===== src/rtl/fetch_pkg.sv =====
// ---------------------------------------------------------------------------
// fetch_pkg
// Shared definitions for the ROM fetch unit:
//   - fetch_state_e : fetch FSM state encoding
//   - OP_*          : opcodes that carry a one-byte operand
//   - is_two_byte() : returns 1 when an opcode is followed by an operand byte
// ---------------------------------------------------------------------------
package fetch_pkg;

  typedef enum logic [2:0] {
    REQ_OP,
    CAP_OP,
    CAP_OPD,
    PRESENT,
    FAULT
  } fetch_state_e;

  localparam logic [7:0] OP_LDAA_IMM = 8'h86;
  localparam logic [7:0] OP_ADDA_IMM = 8'h8B;
  localparam logic [7:0] OP_LDAA_DIR = 8'h96;
  localparam logic [7:0] OP_STAA_DIR = 8'h97;
  localparam logic [7:0] OP_BRA      = 8'h20;

  // Every opcode not listed here is a single-byte instruction.
  function automatic logic is_two_byte(input logic [7:0] opcode);
    case (opcode)
      OP_LDAA_IMM,
      OP_ADDA_IMM,
      OP_LDAA_DIR,
      OP_STAA_DIR,
      OP_BRA:   return 1'b1;
      default:  return 1'b0;
    endcase
  endfunction

endpackage


===== src/rtl/fetch_len_decode.sv =====
// ---------------------------------------------------------------------------
// fetch_len_decode
// Combinational opcode-to-length decoder used when the opcode byte is
// captured from the ROM.
// Ports:
//   i_opcode  in   8  opcode byte straight from the ROM read data
//   o_len     out  1  0 = 1-byte instruction, 1 = 2-byte instruction
// ---------------------------------------------------------------------------
module fetch_len_decode
  import fetch_pkg::*;
(
  input  logic [7:0] i_opcode,
  output logic       o_len
);

  assign o_len = is_two_byte(i_opcode);

endmodule


===== src/rtl/rom_fetch_unit.sv =====
// ---------------------------------------------------------------------------
// rom_fetch_unit
// Read-side initiator for the 128x8 program ROM. Walks the program counter,
// captures the ROM's registered read data, assembles 1- or 2-byte
// instructions and hands them downstream on a valid/ready handshake.
// Branch redirects reload the PC; fetches beyond the ROM raise a sticky
// fault that only a redirect or reset clears.
//
// Optional build macro: FETCH_PERF_CNT_EN adds the instr_count port and a
// saturating counter of accepted instructions.
//
// Ports:
//   clk             in   1       rising-edge clock
//   rst_n           in   1       synchronous active-low reset
//   rom_address     out  ADDR_W  registered ROM read address
//   rom_data_in     in   DATA_W  ROM data, one cycle after rom_address
//   instr_valid     out  1       instruction bundle valid
//   instr_ready     in   1       downstream accepts bundle
//   instr_opcode    out  DATA_W  opcode byte
//   instr_operand   out  DATA_W  operand byte (0 for 1-byte instructions)
//   instr_pc        out  ADDR_W  address of the opcode
//   instr_len       out  1       0 = 1 byte, 1 = 2 bytes
//   redirect_valid  in   1       load a new PC
//   redirect_addr   in   ADDR_W  redirect target
//   fetch_fault     out  1       sticky out-of-range fetch flag
//   instr_count     out  16      accepted-instruction count (macro only)
// ---------------------------------------------------------------------------
module rom_fetch_unit
  import fetch_pkg::*;
#(
  parameter int                ADDR_W    = 8,
  parameter int                DATA_W    = 8,
  parameter int                ROM_DEPTH = 128,
  parameter logic [ADDR_W-1:0] RESET_PC  = '0
) (
  input  logic              clk,
  input  logic              rst_n,
  output logic [ADDR_W-1:0] rom_address,
  input  logic [DATA_W-1:0] rom_data_in,
  output logic              instr_valid,
  input  logic              instr_ready,
  output logic [DATA_W-1:0] instr_opcode,
  output logic [DATA_W-1:0] instr_operand,
  output logic [ADDR_W-1:0] instr_pc,
  output logic              instr_len,
  input  logic              redirect_valid,
  input  logic [ADDR_W-1:0] redirect_addr,
  output logic              fetch_fault
`ifdef FETCH_PERF_CNT_EN
  ,
  output logic [15:0]       instr_count
`endif
);

  localparam logic [ADDR_W:0] DEPTH_WIDE = (ADDR_W+1)'(ROM_DEPTH);

  fetch_state_e      r_state;
  logic [ADDR_W-1:0] r_pc;
  logic [ADDR_W-1:0] r_rom_address;
  logic [ADDR_W-1:0] r_instr_pc;
  logic [DATA_W-1:0] r_instr_opcode;
  logic [DATA_W-1:0] r_instr_operand;
  logic              r_instr_valid;
  logic              r_instr_len;
  logic              r_fetch_fault;

  logic              w_two_byte;
  logic              w_handshake;
  logic [ADDR_W:0]   w_pc_wide;
  logic              w_pc_out_of_range;
  logic              w_opd_out_of_range;
  logic [ADDR_W-1:0] w_pc_plus1;
  logic [ADDR_W-1:0] w_pc_next;

  fetch_len_decode u_len_decode (
    .i_opcode (rom_data_in[7:0]),
    .o_len    (w_two_byte)
  );

  // Range checks use one extra bit so pc+1 never wraps back into range.
  assign w_pc_wide          = {1'b0, r_pc};
  assign w_pc_out_of_range  = (w_pc_wide >= DEPTH_WIDE);
  assign w_opd_out_of_range = ((w_pc_wide + (ADDR_W+1)'(1)) >= DEPTH_WIDE);

  // Sequential PC arithmetic wraps modulo 2^ADDR_W.
  assign w_pc_plus1  = r_pc + ADDR_W'(1);
  assign w_pc_next   = r_pc + ADDR_W'(1) + ADDR_W'(r_instr_len);
  assign w_handshake = r_instr_valid & instr_ready;

  // Fetch FSM. rom_address already equals pc on entry to REQ_OP, so the ROM
  // samples the opcode address there; the operand address is then issued
  // speculatively so its data lines up with CAP_OPD. Redirect outranks
  // everything, including a handshake in the same cycle.
  always_ff @(posedge clk) begin
    if (!rst_n) begin
      r_state         <= REQ_OP;
      r_pc            <= RESET_PC;
      r_rom_address   <= RESET_PC;
      r_instr_valid   <= 1'b0;
      r_instr_opcode  <= '0;
      r_instr_operand <= '0;
      r_instr_pc      <= '0;
      r_instr_len     <= 1'b0;
      r_fetch_fault   <= 1'b0;
    end else if (redirect_valid) begin
      r_pc          <= redirect_addr;
      r_rom_address <= redirect_addr;
      r_instr_valid <= 1'b0;
      r_fetch_fault <= 1'b0;
      r_state       <= REQ_OP;
    end else begin
      case (r_state)
        REQ_OP: begin
          if (w_pc_out_of_range) begin
            r_fetch_fault <= 1'b1;
            r_state       <= FAULT;
          end else begin
            r_rom_address <= w_pc_plus1;
            r_state       <= CAP_OP;
          end
        end
        CAP_OP: begin
          r_instr_opcode <= rom_data_in;
          r_instr_pc     <= r_pc;
          r_instr_len    <= w_two_byte;
          if (!w_two_byte) begin
            r_instr_operand <= '0;
            r_instr_valid   <= 1'b1;
            r_state         <= PRESENT;
          end else if (w_opd_out_of_range) begin
            r_fetch_fault <= 1'b1;
            r_state       <= FAULT;
          end else begin
            r_state <= CAP_OPD;
          end
        end
        CAP_OPD: begin
          r_instr_operand <= rom_data_in;
          r_instr_valid   <= 1'b1;
          r_state         <= PRESENT;
        end
        PRESENT: begin
          if (w_handshake) begin
            r_pc          <= w_pc_next;
            r_rom_address <= w_pc_next;
            r_instr_valid <= 1'b0;
            r_state       <= REQ_OP;
          end
        end
        FAULT: begin
          r_fetch_fault <= 1'b1;
          r_instr_valid <= 1'b0;
        end
        default: r_state <= REQ_OP;
      endcase
    end
  end

`ifdef FETCH_PERF_CNT_EN
  logic [15:0] r_instr_count;

  // Counts accepted bundles (a handshake coinciding with a redirect still
  // counts); saturates instead of wrapping and ignores redirects.
  always_ff @(posedge clk) begin
    if (!rst_n) begin
      r_instr_count <= '0;
    end else if (w_handshake && (r_instr_count != 16'hFFFF)) begin
      r_instr_count <= r_instr_count + 16'd1;
    end
  end

  assign instr_count = r_instr_count;
`endif

  assign rom_address   = r_rom_address;
  assign instr_valid   = r_instr_valid;
  assign instr_opcode  = r_instr_opcode;
  assign instr_operand = r_instr_operand;
  assign instr_pc      = r_instr_pc;
  assign instr_len     = r_instr_len;
  assign fetch_fault   = r_fetch_fault;

endmodule

===== config.mk =====
export PLATFORM = ihp-sg13g2
export DESIGN_NAME = rom_fetch_unit
export DESIGN_NICKNAME = d
export VERILOG_FILES = /design/src/rtl/fetch_pkg.sv /design/src/rtl/fetch_len_decode.sv /design/src/rtl/rom_fetch_unit.sv
export SDC_FILE = /design/constraint.sdc
export NUM_CORES = 1
export LEC_CHECK = 0
export ABC_AREA = 1
export BUFFER_PORTS_ARGS = -buffer_cell sg13g2_buf_2
export CAP_MARGIN = 10
export CELL_PAD_IN_SITES_DETAIL_PLACEMENT = 1
export CELL_PAD_IN_SITES_GLOBAL_PLACEMENT = 1
export CORE_MARGIN = 25
export CORE_UTILIZATION = 43
export DETAILED_ROUTE_END_ITERATION = 8
export PLACE_DENSITY = 0.87
export SYNTH_ARGS = -nofsm -noshare
export SYNTH_HDL_FRONTEND = slang
export SYNTH_SLANG_ARGS = --single-unit

===== constraint.sdc =====
create_clock -name clk -period 1.3 [get_ports clk]
set_input_delay 0.065 -clock clk [delete_from_list [all_inputs] [get_ports clk]]
set_output_delay 0.065 -clock clk [all_outputs]
set_load 0.005 [all_outputs]

==> flow_summary.json, run 1 <==
{
  "critPathArrivalTime_ps": 1400,
  "ys.flop_type": "dfrbpq_1",
  "synthToLayoutAreaGrowth_pct": 27.0,
  "slowest_stage": "dfrbpq_2",
  "drt_iter0_markers": 196,
  "grt_pass1_wl_um": 17100,
  "gp_congestion": 0.492,
  "antenna_found_initial": 0,
  "tightest_slew_ps": 214,
  "setup_viol": 0,
  "avgSynthCellArea_um2": 14.7,
  "synthTopCellsByArea": "dfrbpq_1 (49%), a21oi_1 (11%), o21ai_1 (7.6%), nand2_1 (5.1%), inv_1 (4.5%)",
  "synth-seq-cells": 46,
  "path_delay_family": "simple AND/OR/NAND/NOR gates",
  "rsz0062_at_grt": "yes",
  "nWellTaps": 0,
  "p_int_mw": 2.44,
  "muxShareOfSynthArea": 0,
  "max_slew_margin": 0.915,
  "syn_inst": 309,
  "synth_xor_xnor_area_share": 0.0287,
  "synthTopCellsByCount": "a21oi_1 (57), dfrbpq_1 (46), inv_1 (38), o21ai_1 (38), nand2_1 (32)",
  "cts_root_buf": "buf_4",
  "vias": 2531,
  "yosysWarnings": 1,
  "max_freq_ghz": 0.781,
  "drv_fanout": 0,
  "post_drt_wl_per_cell_um": 25.8,
  "synth_comb_area_leader": "compound AO/OA/AOI/OAI gates",
  "chipHeight_um": 153,
  "crit_type": "register to register",
  "min_path_cells": 3,
  "synth_top_area_frac": 0.495,
  "cts_buffers": 9,
  "clkTransAtPathRegs_ps": 50,
  "tns_ps": 0,
  "final.period_utilization": 0.984,
  "portBuffers": 54,
  "hp-start": "rom_data_in[6]",
  "switchingPower_mw": 0.594,
  "design_area_um2": 5790,
  "wl_um": 11600,
  "cts_sinks": 46,
  "end_kind": "register",
  "place_hpwl_um": 8930,
  "io_pins": 55,
  "drive_gt1_frac": 0.205,
  "core_region_area_um2": 10000,
  "ir_drop_mv": 4.55,
  "drt_pass1_iterations": 4,
  "final_cells": 448,
  "ys_seq_area_frac": 0.495,
  "fillers": 752,
  "post_dp_cell_area_um2": 5490,
  "synth_cell_types": 28,
  "grt_usage": 0.0649,
  "htree_levels": 3,
  "clock_path_buffers": 2,
  "p_per_area_nw_per_um2": 523,
  "grt_max_degree": 9,
  "worstPathCellList": "buf_8 -> nand4_1 -> buf_2 -> nand4_1 -> buf_4 -> inv_1 -> nand2_2 -> nand3_1 -> nand2_1 -> nand3_1 -> nor2b_1",
  "fin_worst_skew_ps": 8.62,
  "r2r_start": "r_pc[0]$_SDFFE_PN0P_",
  "switching_share": 0.196,
  "synth.most_common_cell": "a21oi_1",
  "clk_latency_ps": 240,
  "r2r_setup_slack_ps": 20,
  "rows": 26,
  "maxSlewViolCount": 0,
  "crit_buf_inv": 4,
  "clkPwrFrac": 0.193,
  "fin_nets": 468,
  "synth-simple-area-share": 0.180,
  "p_leak_nw": 240,
  "reg2reg_depth": 11,
  "hold_viol_final": 0,
  "power_frac_comb": 0.126,
  "tritoncts": "done",
  "drtAntennaViolNets": 0,
  "drv_cap": 0,
  "grt_pass1_vias": 2585,
  "power_frac_seq": 0.681,
  "power.total_mw": 3.03,
  "diodes": 0,
  "via_per_inst": 5.65,
  "synth_compound_area_frac": 0.212,
  "worst_hold_path.endpoint": "instr_opcode[6]$_SDFFE_PN0P_",
  "worstSetupStartpointType": "register",
  "rr_endpoint": "rom_address[5]$_SDFFE_PN0P_",
  "initial_utilization": 0.453,
  "crit_fanout": 4,
  "outcome": "complete, no violations",
  "slowest_delay_ps": 220,
  "netlist_area_um2": 4560,
  "grt_overflow": 0,
  "post-place-cells": 428,
  "required_ps": 1420,
  "min_period_ps": 1280,
  "hp-class": "input pin to register",
  "die_x_um": 153,
  "drc": 0,
  "yosysTopAreaCell": "dfrbpq_1",
  "die-area_um2": 23400
}
==> power groups by stage <==
| stage | registers (mW) | logic (mW) | clock network [mW] |
|---|---|---|---|
| 2_1_floorplan | 2.08 | 0.210 | 0 |
| 3_3_place_gp | 2.08 | 0.348 | 0 |
| 3_5_place_dp | 2.08 | 0.361 | 0 |
| 4_1_cts | 2.06 | 0.364 | 0.599 |
| 5_1_grt | 2.07 | 0.432 | 0.665 |
| 6_report | 2.06 | 0.383 | 0.585 |
==> what timing repair did <==
action,4_1_cts,5_1_grt
setup endpoints to repair,6,20
setup buffers,2,7
gates resized for setup,1,15
pin swaps,2,8
hold buffers,0,0
==> through the flow <==
stage	worst slack [ps]	hold WS, ps	util
6_report	20.2	26.1	0.576
5_1_grt	-96.6	1.94	0.576
4_1_cts	14.2	9.52	0.564
3_5_place_dp	-60.1	261	0.546
3_3_place_gp	44.1	259	0.546
2_1_floorplan	102	165	-
==> flip-flops by register name, summed over array words and instances, names as in the netlist <==
register,cells
instr_opcode,8
instr_operand,8
instr_pc,8
r_pc,8
rom_address,8
r_state,3
fetch_fault,1
instr_len,1
instr_valid,1
==> worst reg2reg max path, stage by stage (launching register included) <==
cell and delay [ps]:
dfrbpq_2 220, buf_8 80, nand4_1 180, buf_2 130
nand4_1 60, buf_4 120, inv_1 50, nand2_2 40
nand3_1 90, nand2_1 50, nand3_1 60, nor2b_1 80
==> worst max-delay path by stage <==
| stage | from | endpoint | slack [ps] | cells past startpoint |
|---|---|---|---|---|
| floorplan | r_pc[0]$_SDFFE_PN0P_ | rom_address[7]$_SDFFE_PN0P_ | 100 | 10 |
| global placement | r_pc[1]$_SDFFE_PN0P_ | rom_address[6]$_SDFFE_PN0P_ | 40 | 7 |
| detailed placement | r_pc[1]$_SDFFE_PN0P_ | rom_address[7]$_SDFFE_PN0P_ | -60 | 10 |
| CTS | r_pc[1]$_SDFFE_PN0P_ | rom_address[5]$_SDFFE_PN0P_ | 10 | 9 |
| global route | r_pc[0]$_SDFFE_PN0P_ | rom_address[6]$_SDFFE_PN0P_ | -100 | 10 |
| finish | r_pc[0]$_SDFFE_PN0P_ | rom_address[5]$_SDFFE_PN0P_ | 20 | 11 |
==> placed cells by master (no fill, tap or decap), types with 4 or more instances in the layout <==
cell type,netlist,layout
buf_4,2,13
a21oi_1,57,56
buf_1,11,32
inv_1,38,39
nor3_1,7,6
nor2_1,19,18
o21ai_1,38,38
nand3_1,20,20
and2_1,4,4
dfrbpq_1,46,43
tiehi,1,46
buf_2,0,58
nand2_2,2,4
xnor2_1,8,8
nand2_1,32,30
==> routing by layer <==
layer | GRT usage | vias to the layer above | routed length (um)
Metal1 | - | 1319 | -
Metal2 | 0.174 | 1132 | 6590
Metal3 | 0.0947 | 78 | 4530
Metal4 | 0 | 2 | 442
Metal5 | 0 | - | 2
==> cell type report <==
type / count / area [um2] / share of cell area
timing repair buffer: 97 / 887 / 0.153
clock inverter: 2 / 10.9 / 0.00188
multi-input combinational: 209 / 1940 / 0.335
sequential: 46 / 2260 / 0.390
inverter: 39 / 227 / 0.0392
tie: 46 / 334 / 0.0577
clock buffer: 9 / 131 / 0.0226
==> logic make-up after synthesis <==
kind of cell / after synthesis
and+or+nand+nor: 97
xor gates and xnor gates: 9
DFF: 46
AOI/OAI and AO/OA: 103
buffers and inverters: 53
other: 1
No activity file was read; power rests on OpenSTA's default activity.
==> run 2, diff against run 1 <==
--- a/config.mk
+++ b/config.mk
@@ -6,14 +6,14 @@
 export NUM_CORES = 1
 export LEC_CHECK = 0
 export ABC_AREA = 1
-export BUFFER_PORTS_ARGS = -buffer_cell sg13g2_buf_2
 export CAP_MARGIN = 10
 export CELL_PAD_IN_SITES_DETAIL_PLACEMENT = 1
 export CELL_PAD_IN_SITES_GLOBAL_PLACEMENT = 1
-export CORE_MARGIN = 25
-export CORE_UTILIZATION = 43
+export CORE_MARGIN = 24
+export CORE_UTILIZATION = 45
 export DETAILED_ROUTE_END_ITERATION = 8
-export PLACE_DENSITY = 0.87
+export DONT_BUFFER_PORTS = 1
+export PLACE_DENSITY = 0.83
 export SYNTH_ARGS = -nofsm -noshare
 export SYNTH_HDL_FRONTEND = slang
 export SYNTH_SLANG_ARGS = --single-unit
==> constraint.sdc (replaced) <==
create_clock -name clk -period 1.3 [get_ports clk]
set_input_delay 0.13 -clock clk [delete_from_list [all_inputs] [get_ports clk]]
set_output_delay 0.13 -clock clk [all_outputs]
set_load 0.005 [all_outputs]
==> flow_summary.json, run 2 (same netlist as run 1, synthesis figures left out) <==
{
  "initial_utilization": 0.481,
  "drv_cap": 0,
  "gp_congestion": 0.500,
  "place_hpwl_um": 8130,
  "drtAntennaViolNets": 0,
  "crit_path_frequent_cell": "xnor2_1",
  "layout_commonest_cell": "a21oi_1",
  "grt_usage": 0.0658,
  "r2r_start": "r_pc[1]$_SDFFE_PN0P_",
  "required_ps": 1410,
  "wl_metal3_um": 4380,
  "final_cell_mix": "a21oi_1 (57), tiehi (46), dfrbpq_1 (43)",
  "clkTransAtPathRegs_ps": 40,
  "r2r_setup_slack_ps": 40,
  "drc": 0,
  "design_area_um2": 5220,
  "worst_slack_ps": 43.6,
  "crit_type": "register to register",
  "vias": 2278,
  "fin_nets": 405,
  "cts_root_buf": "buf_4",
  "worstPathCellList": "nand2_2 -> nor3_2 -> nand3_1 -> buf_1 -> xnor2_1 -> xnor2_1 -> o21ai_1 -> a21oi_1",
  "cts_buffers": 9,
  "nWellTaps": 0,
  "crit_fanout": 6,
  "violations": "negative hold slack, max-fanout violations",
  "post_dp_cell_area_um2": 4920,
  "critPathArrivalTime_ps": 1370,
  "power.total_mw": 2.93,
  "p_per_area_nw_per_um2": 561,
  "switching_share": 0.186,
  "max_slew_margin": 0.890,
  "slowest_stage": "dfrbpq_2",
  "p_leak_nw": 249,
  "grt_pass1_vias": 2369,
  "hold_slack_ps": -8.21,
  "core_region_area_um2": 9480,
  "final_cells": 385,
  "die-area_um2": 22100,
  "synthToLayoutAreaGrowth_pct": 14.6,
  "drt_iter0_markers": 139,
  "slowest_delay_ps": 220,
  "setup_viol": 0,
  "post-place-cells": 366,
  "drv_fanout": 1,
  "path_delay_family": "simple AND/OR/NAND/NOR gates",
  "clk_latency_ps": 230,
  "power_frac_seq": 0.710,
  "chipHeight_um": 149,
  "drive_gt1_frac": 0.0935,
  "portBuffers": 0,
  "final.period_utilization": 0.966,
  "tns_ps": 0,
  "crit_buf_inv": 1,
  "pre_cts_slack_ps": 6.88,
  "end_kind": "register",
  "diodes": 0,
  "drt_pass1_iterations": 4,
  "tightest_slew_ps": 275,
  "rows": 25,
  "via_per_inst": 5.92,
  "clock_path_buffers": 2,
  "dr_wl_metal4_um": 359,
  "min_period_ps": 1260,
  "max_freq_ghz": 0.796,
  "wl_um": 10600,
  "clkPwrFrac": 0.197,
  "grt_max_degree": 31,
  "outcome": "complete, but fails checks",
  "post_drt_wl_per_cell_um": 27.7,
  "cts_sinks": 46,
  "tritoncts": "done",
  "worstSetupStartpointType": "register",
  "ir_drop_mv": 4.64,
  "rsz0062_at_grt": "yes",
  "power_frac_comb": 0.094,
  "maxSlewViolCount": 0,
  "hp-class": "input pin to register",
  "hp-start": "rst_n",
  "grt_overflow": 0,
  "p_int_mw": 2.38,
  "hold_viol_final": 13,
  "die_x_um": 149,
  "switchingPower_mw": 0.543,
  "htree_levels": 3,
  "metal2_length_um": 5910,
  "fin_worst_skew_ps": 5.43,
  "io_pins": 55,
  "antenna_found_initial": 0,
  "worstSetupStartpoint": "r_pc[1]$_SDFFE_PN0P_",
  "grt_pass1_wl_um": 16000
}
## run 2: final timing paths
path                                 end  cells past startpoint
max reg2reg  rom_address[6]$_SDFFE_PN0P_                      8
min reg2reg     fetch_fault$_SDFFE_PP0P_                      2
min             instr_pc[6]$_SDFFE_PN0P_                      2
max          rom_address[6]$_SDFFE_PN0P_                      8
## run 2: what timing repair did
item | in CTS | in global routing
hold buffers | 3 | 2
endpoints found under the hold margin | 3 | 10
pin swaps | 1 | 4
resized for setup | 1 | 16
endpoints found under the setup margin | 1 | 29
setup buffers | 0 | 3
## run 2: area by class of cell
cell class	instances	area (um2)
repair buffers	34	318
multi-input cells	209	1940
clock inverters	2	10.9
inverters	39	229
flip-flops and latches	46	2260
clock buffers	9	131
tie cells	46	334
fillers	656	4260
## run 2: power by group through the flow
| stage | logic (mW) | registers (mW) | clock network [mW] |
|---|---|---|---|
| 3_5_place_dp | 0.246 | 2.10 | 0 |
| 5_1_grt | 0.312 | 2.08 | 0.650 |
| 2_1_floorplan | 0.210 | 2.08 | 0 |
| 4_1_cts | 0.255 | 2.08 | 0.597 |
| 6_report | 0.274 | 2.08 | 0.576 |
| 3_3_place_gp | 0.238 | 2.10 | 0 |
## run 2: metrics by stage
stage / util / hold slack [ps]
3_3_place_gp: 0.519 / 233
5_1_grt: 0.551 / -13.3
2_1_floorplan: - / 230
4_1_cts: 0.540 / 4.50
6_report: 0.551 / -8.21
3_5_place_dp: 0.519 / 247
## run 2: worst register-to-register path, stage by stage (launching register included)
cell and delay (ps):
dfrbpq_2 220, nand2_2 70, nor3_2 120, nand3_1 150
buf_1 110, xnor2_1 120, xnor2_1 150, o21ai_1 120
a21oi_1 70
## run 2: layer usage
layer / GRT usage / vias to the layer above / part of all wire
Metal1: - / 1192 / -
Metal2: 0.173 / 1028 / 0.55
Metal3: 0.0980 / 56 / 0.41
Metal4: 0.00146 / 2 / 0.034
Metal5: 0 / - / 0.00038
==> run 3, diff against run 2 <==
--- a/config.mk
+++ b/config.mk
@@ -7,13 +7,11 @@
 export LEC_CHECK = 0
 export ABC_AREA = 1
 export CAP_MARGIN = 10
-export CELL_PAD_IN_SITES_DETAIL_PLACEMENT = 1
-export CELL_PAD_IN_SITES_GLOBAL_PLACEMENT = 1
 export CORE_MARGIN = 24
 export CORE_UTILIZATION = 45
 export DETAILED_ROUTE_END_ITERATION = 8
 export DONT_BUFFER_PORTS = 1
-export PLACE_DENSITY = 0.83
+export PLACE_DENSITY = 0.68
 export SYNTH_ARGS = -nofsm -noshare
 export SYNTH_HDL_FRONTEND = slang
 export SYNTH_SLANG_ARGS = --single-unit
==> flow_summary.json, run 3 (same netlist as run 1, synthesis figures left out) <==
{
  "outcome": "complete, no violations",
  "drt_pass1_iterations": 4,
  "htree_levels": 3,
  "clkTransAtPathRegs_ps": 50,
  "required_ps": 1410,
  "clk_latency_ps": 230,
  "cts_root_buf": "buf_4",
  "post-place-cells": 364,
  "drv_cap": 0,
  "chipHeight_um": 149,
  "rsz0062_at_grt": "yes",
  "post_drt_wl_per_cell_um": 24.8,
  "initial_utilization": 0.481,
  "fillers": 543,
  "cts_buffers": 9,
  "cts_sinks": 46,
  "hp-class": "input pin to register",
  "fin_worst_skew_ps": 3.66,
  "antenna_found_initial": 0,
  "tritoncts": "done",
  "max_freq_ghz": 0.786,
  "layout_commonest_cell": "a21oi_1",
  "tightest_slew_ps": 186,
  "drv_fanout": 0,
  "min_period_ps": 1270,
  "die-area_um2": 22100,
  "grt_pass1_wl_um": 14300,
  "slowest_delay_ps": 200,
  "gp_congestion": 0.495,
  "place_hpwl_um": 7410,
  "p_leak_nw": 282,
  "final_cell_mix": "a21oi_1 (56), tiehi (46), dfrbpq_1 (44)",
  "rows": 25,
  "via_per_inst": 5.68,
  "final_cells": 384,
  "critPathArrivalTime_ps": 1380,
  "ir_drop_mv": 5.19,
  "maxSlewViolCount": 0,
  "end_kind": "register",
  "drt_iter0_markers": 133,
  "switching_share": 0.180,
  "nWellTaps": 0,
  "pre_cts_slack_ps": 8.21,
  "max_slew_margin": 0.926,
  "hold_viol_final": 0,
  "crit_path_frequent_cell": "xnor2_1",
  "grt_pass1_vias": 2228,
  "setup_viol": 0,
  "slowest_stage": "dfrbpq_2",
  "clkPwrFrac": 0.194,
  "final.period_utilization": 0.978,
  "portBuffers": 0,
  "vias": 2183,
  "grt_overflow": 0,
  "seqCellArea_um2": 2260,
  "worst_slack_ps": 28.3,
  "synthToLayoutAreaGrowth_pct": 15.1,
  "power_frac_seq": 0.713,
  "io_pins": 55,
  "grt_usage": 0.0587,
  "p_int_mw": 2.38,
  "drive_gt1_frac": 0.0911,
  "p_per_area_nw_per_um2": 555,
  "core_region_area_um2": 9480,
  "die_x_um": 149,
  "wl_um": 9520,
  "drc": 0,
  "multi_input_area_um2": 1950,
  "crit_fanout": 3,
  "worstPathCellList": "buf_1 -> nand2_1 -> nor3_2 -> nand3_1 -> buf_4 -> xnor2_1 -> xnor2_1 -> o21ai_1 -> a21oi_1",
  "power_frac_comb": 0.094,
  "switchingPower_mw": 0.522,
  "crit_type": "register to register",
  "drtAntennaViolNets": 0,
  "clock_path_buffers": 2,
  "worstSetupStartpointType": "register",
  "diodes": 0,
  "grt_max_degree": 32,
  "fin_nets": 404
}
run 3: metrics by stage:
step	TNS [ps]	power (mW)	area, um2	hold WS (ps)	util
2_1_floorplan	0	2.29	4880	230	-
3_3_place_gp	0	2.34	4940	233	0.521
3_5_place_dp	0	2.35	4940	234	0.521
4_1_cts	0	2.91	5110	5.92	0.539
5_1_grt	-369	3.02	5240	8.03	0.553
6_report	0	2.91	5240	0.930	0.553
run 3: path summary, 6_finish.rpt:
check                           slack [ps]                startpoint  cells after the start                     endpoint
worst min-delay path                   0.9                     rst_n                      2  rom_address[6]$_SDFFE_PN0P_
worst max register to register          30      r_pc[0]$_SDFFE_PN0P_                      9  rom_address[6]$_SDFFE_PN0P_
worst min register to register         320  fetch_fault$_SDFFE_PP0P_                      2     fetch_fault$_SDFFE_PP0P_
worst max-delay path                    30      r_pc[0]$_SDFFE_PN0P_                      9  rom_address[6]$_SDFFE_PN0P_
run 3: per-layer routing:
layer | vias to the layer above | track usage | wire length [um]
Metal3 | 22 | 0.0935 | 4160
Metal2 | 973 | 0.147 | 5280
Metal4 | 0 | 0 | 84
Metal5 | - | 0 | 0
Metal1 | 1188 | - | -
run 3: final cells by class:
type,instances,share of cell area
Sequential cell,46,0.431
Multi-Input combinational cell,209,0.372
Timing Repair Buffer,33,0.0637
Tie cell,46,0.0637
Inverter,39,0.0429
Clock buffer,9,0.0249
Clock inverter,2,0.00208
run 3: power by group through the flow:
stage / Sequential [mW] / Clock, mW / Combinational, mW
CTS: 2.08 / 0.585 / 0.252
detailed placement: 2.10 / 0 / 0.249
floorplan: 2.08 / 0 / 0.210
global placement: 2.10 / 0 / 0.245
global route: 2.08 / 0.627 / 0.307
finish: 2.07 / 0.564 / 0.272
run 3: worst max-delay path, delay by kind of cell, from the launching register on:
family	cells	cell delay, ps
DFF	1	200
and+or+nand+nor	3	330
buffers and inverters	2	180
xor gates and xnor gates	2	250
AOI/OAI and AO/OA	2	200
run 3: timing repair:
action	4_1_cts	5_1_grt
hold buffers	1	2
gates resized for setup	0	14
pin swaps	1	9
hold endpoints to repair	1	4
setup buffers	1	5
setup endpoints to repair	1	19
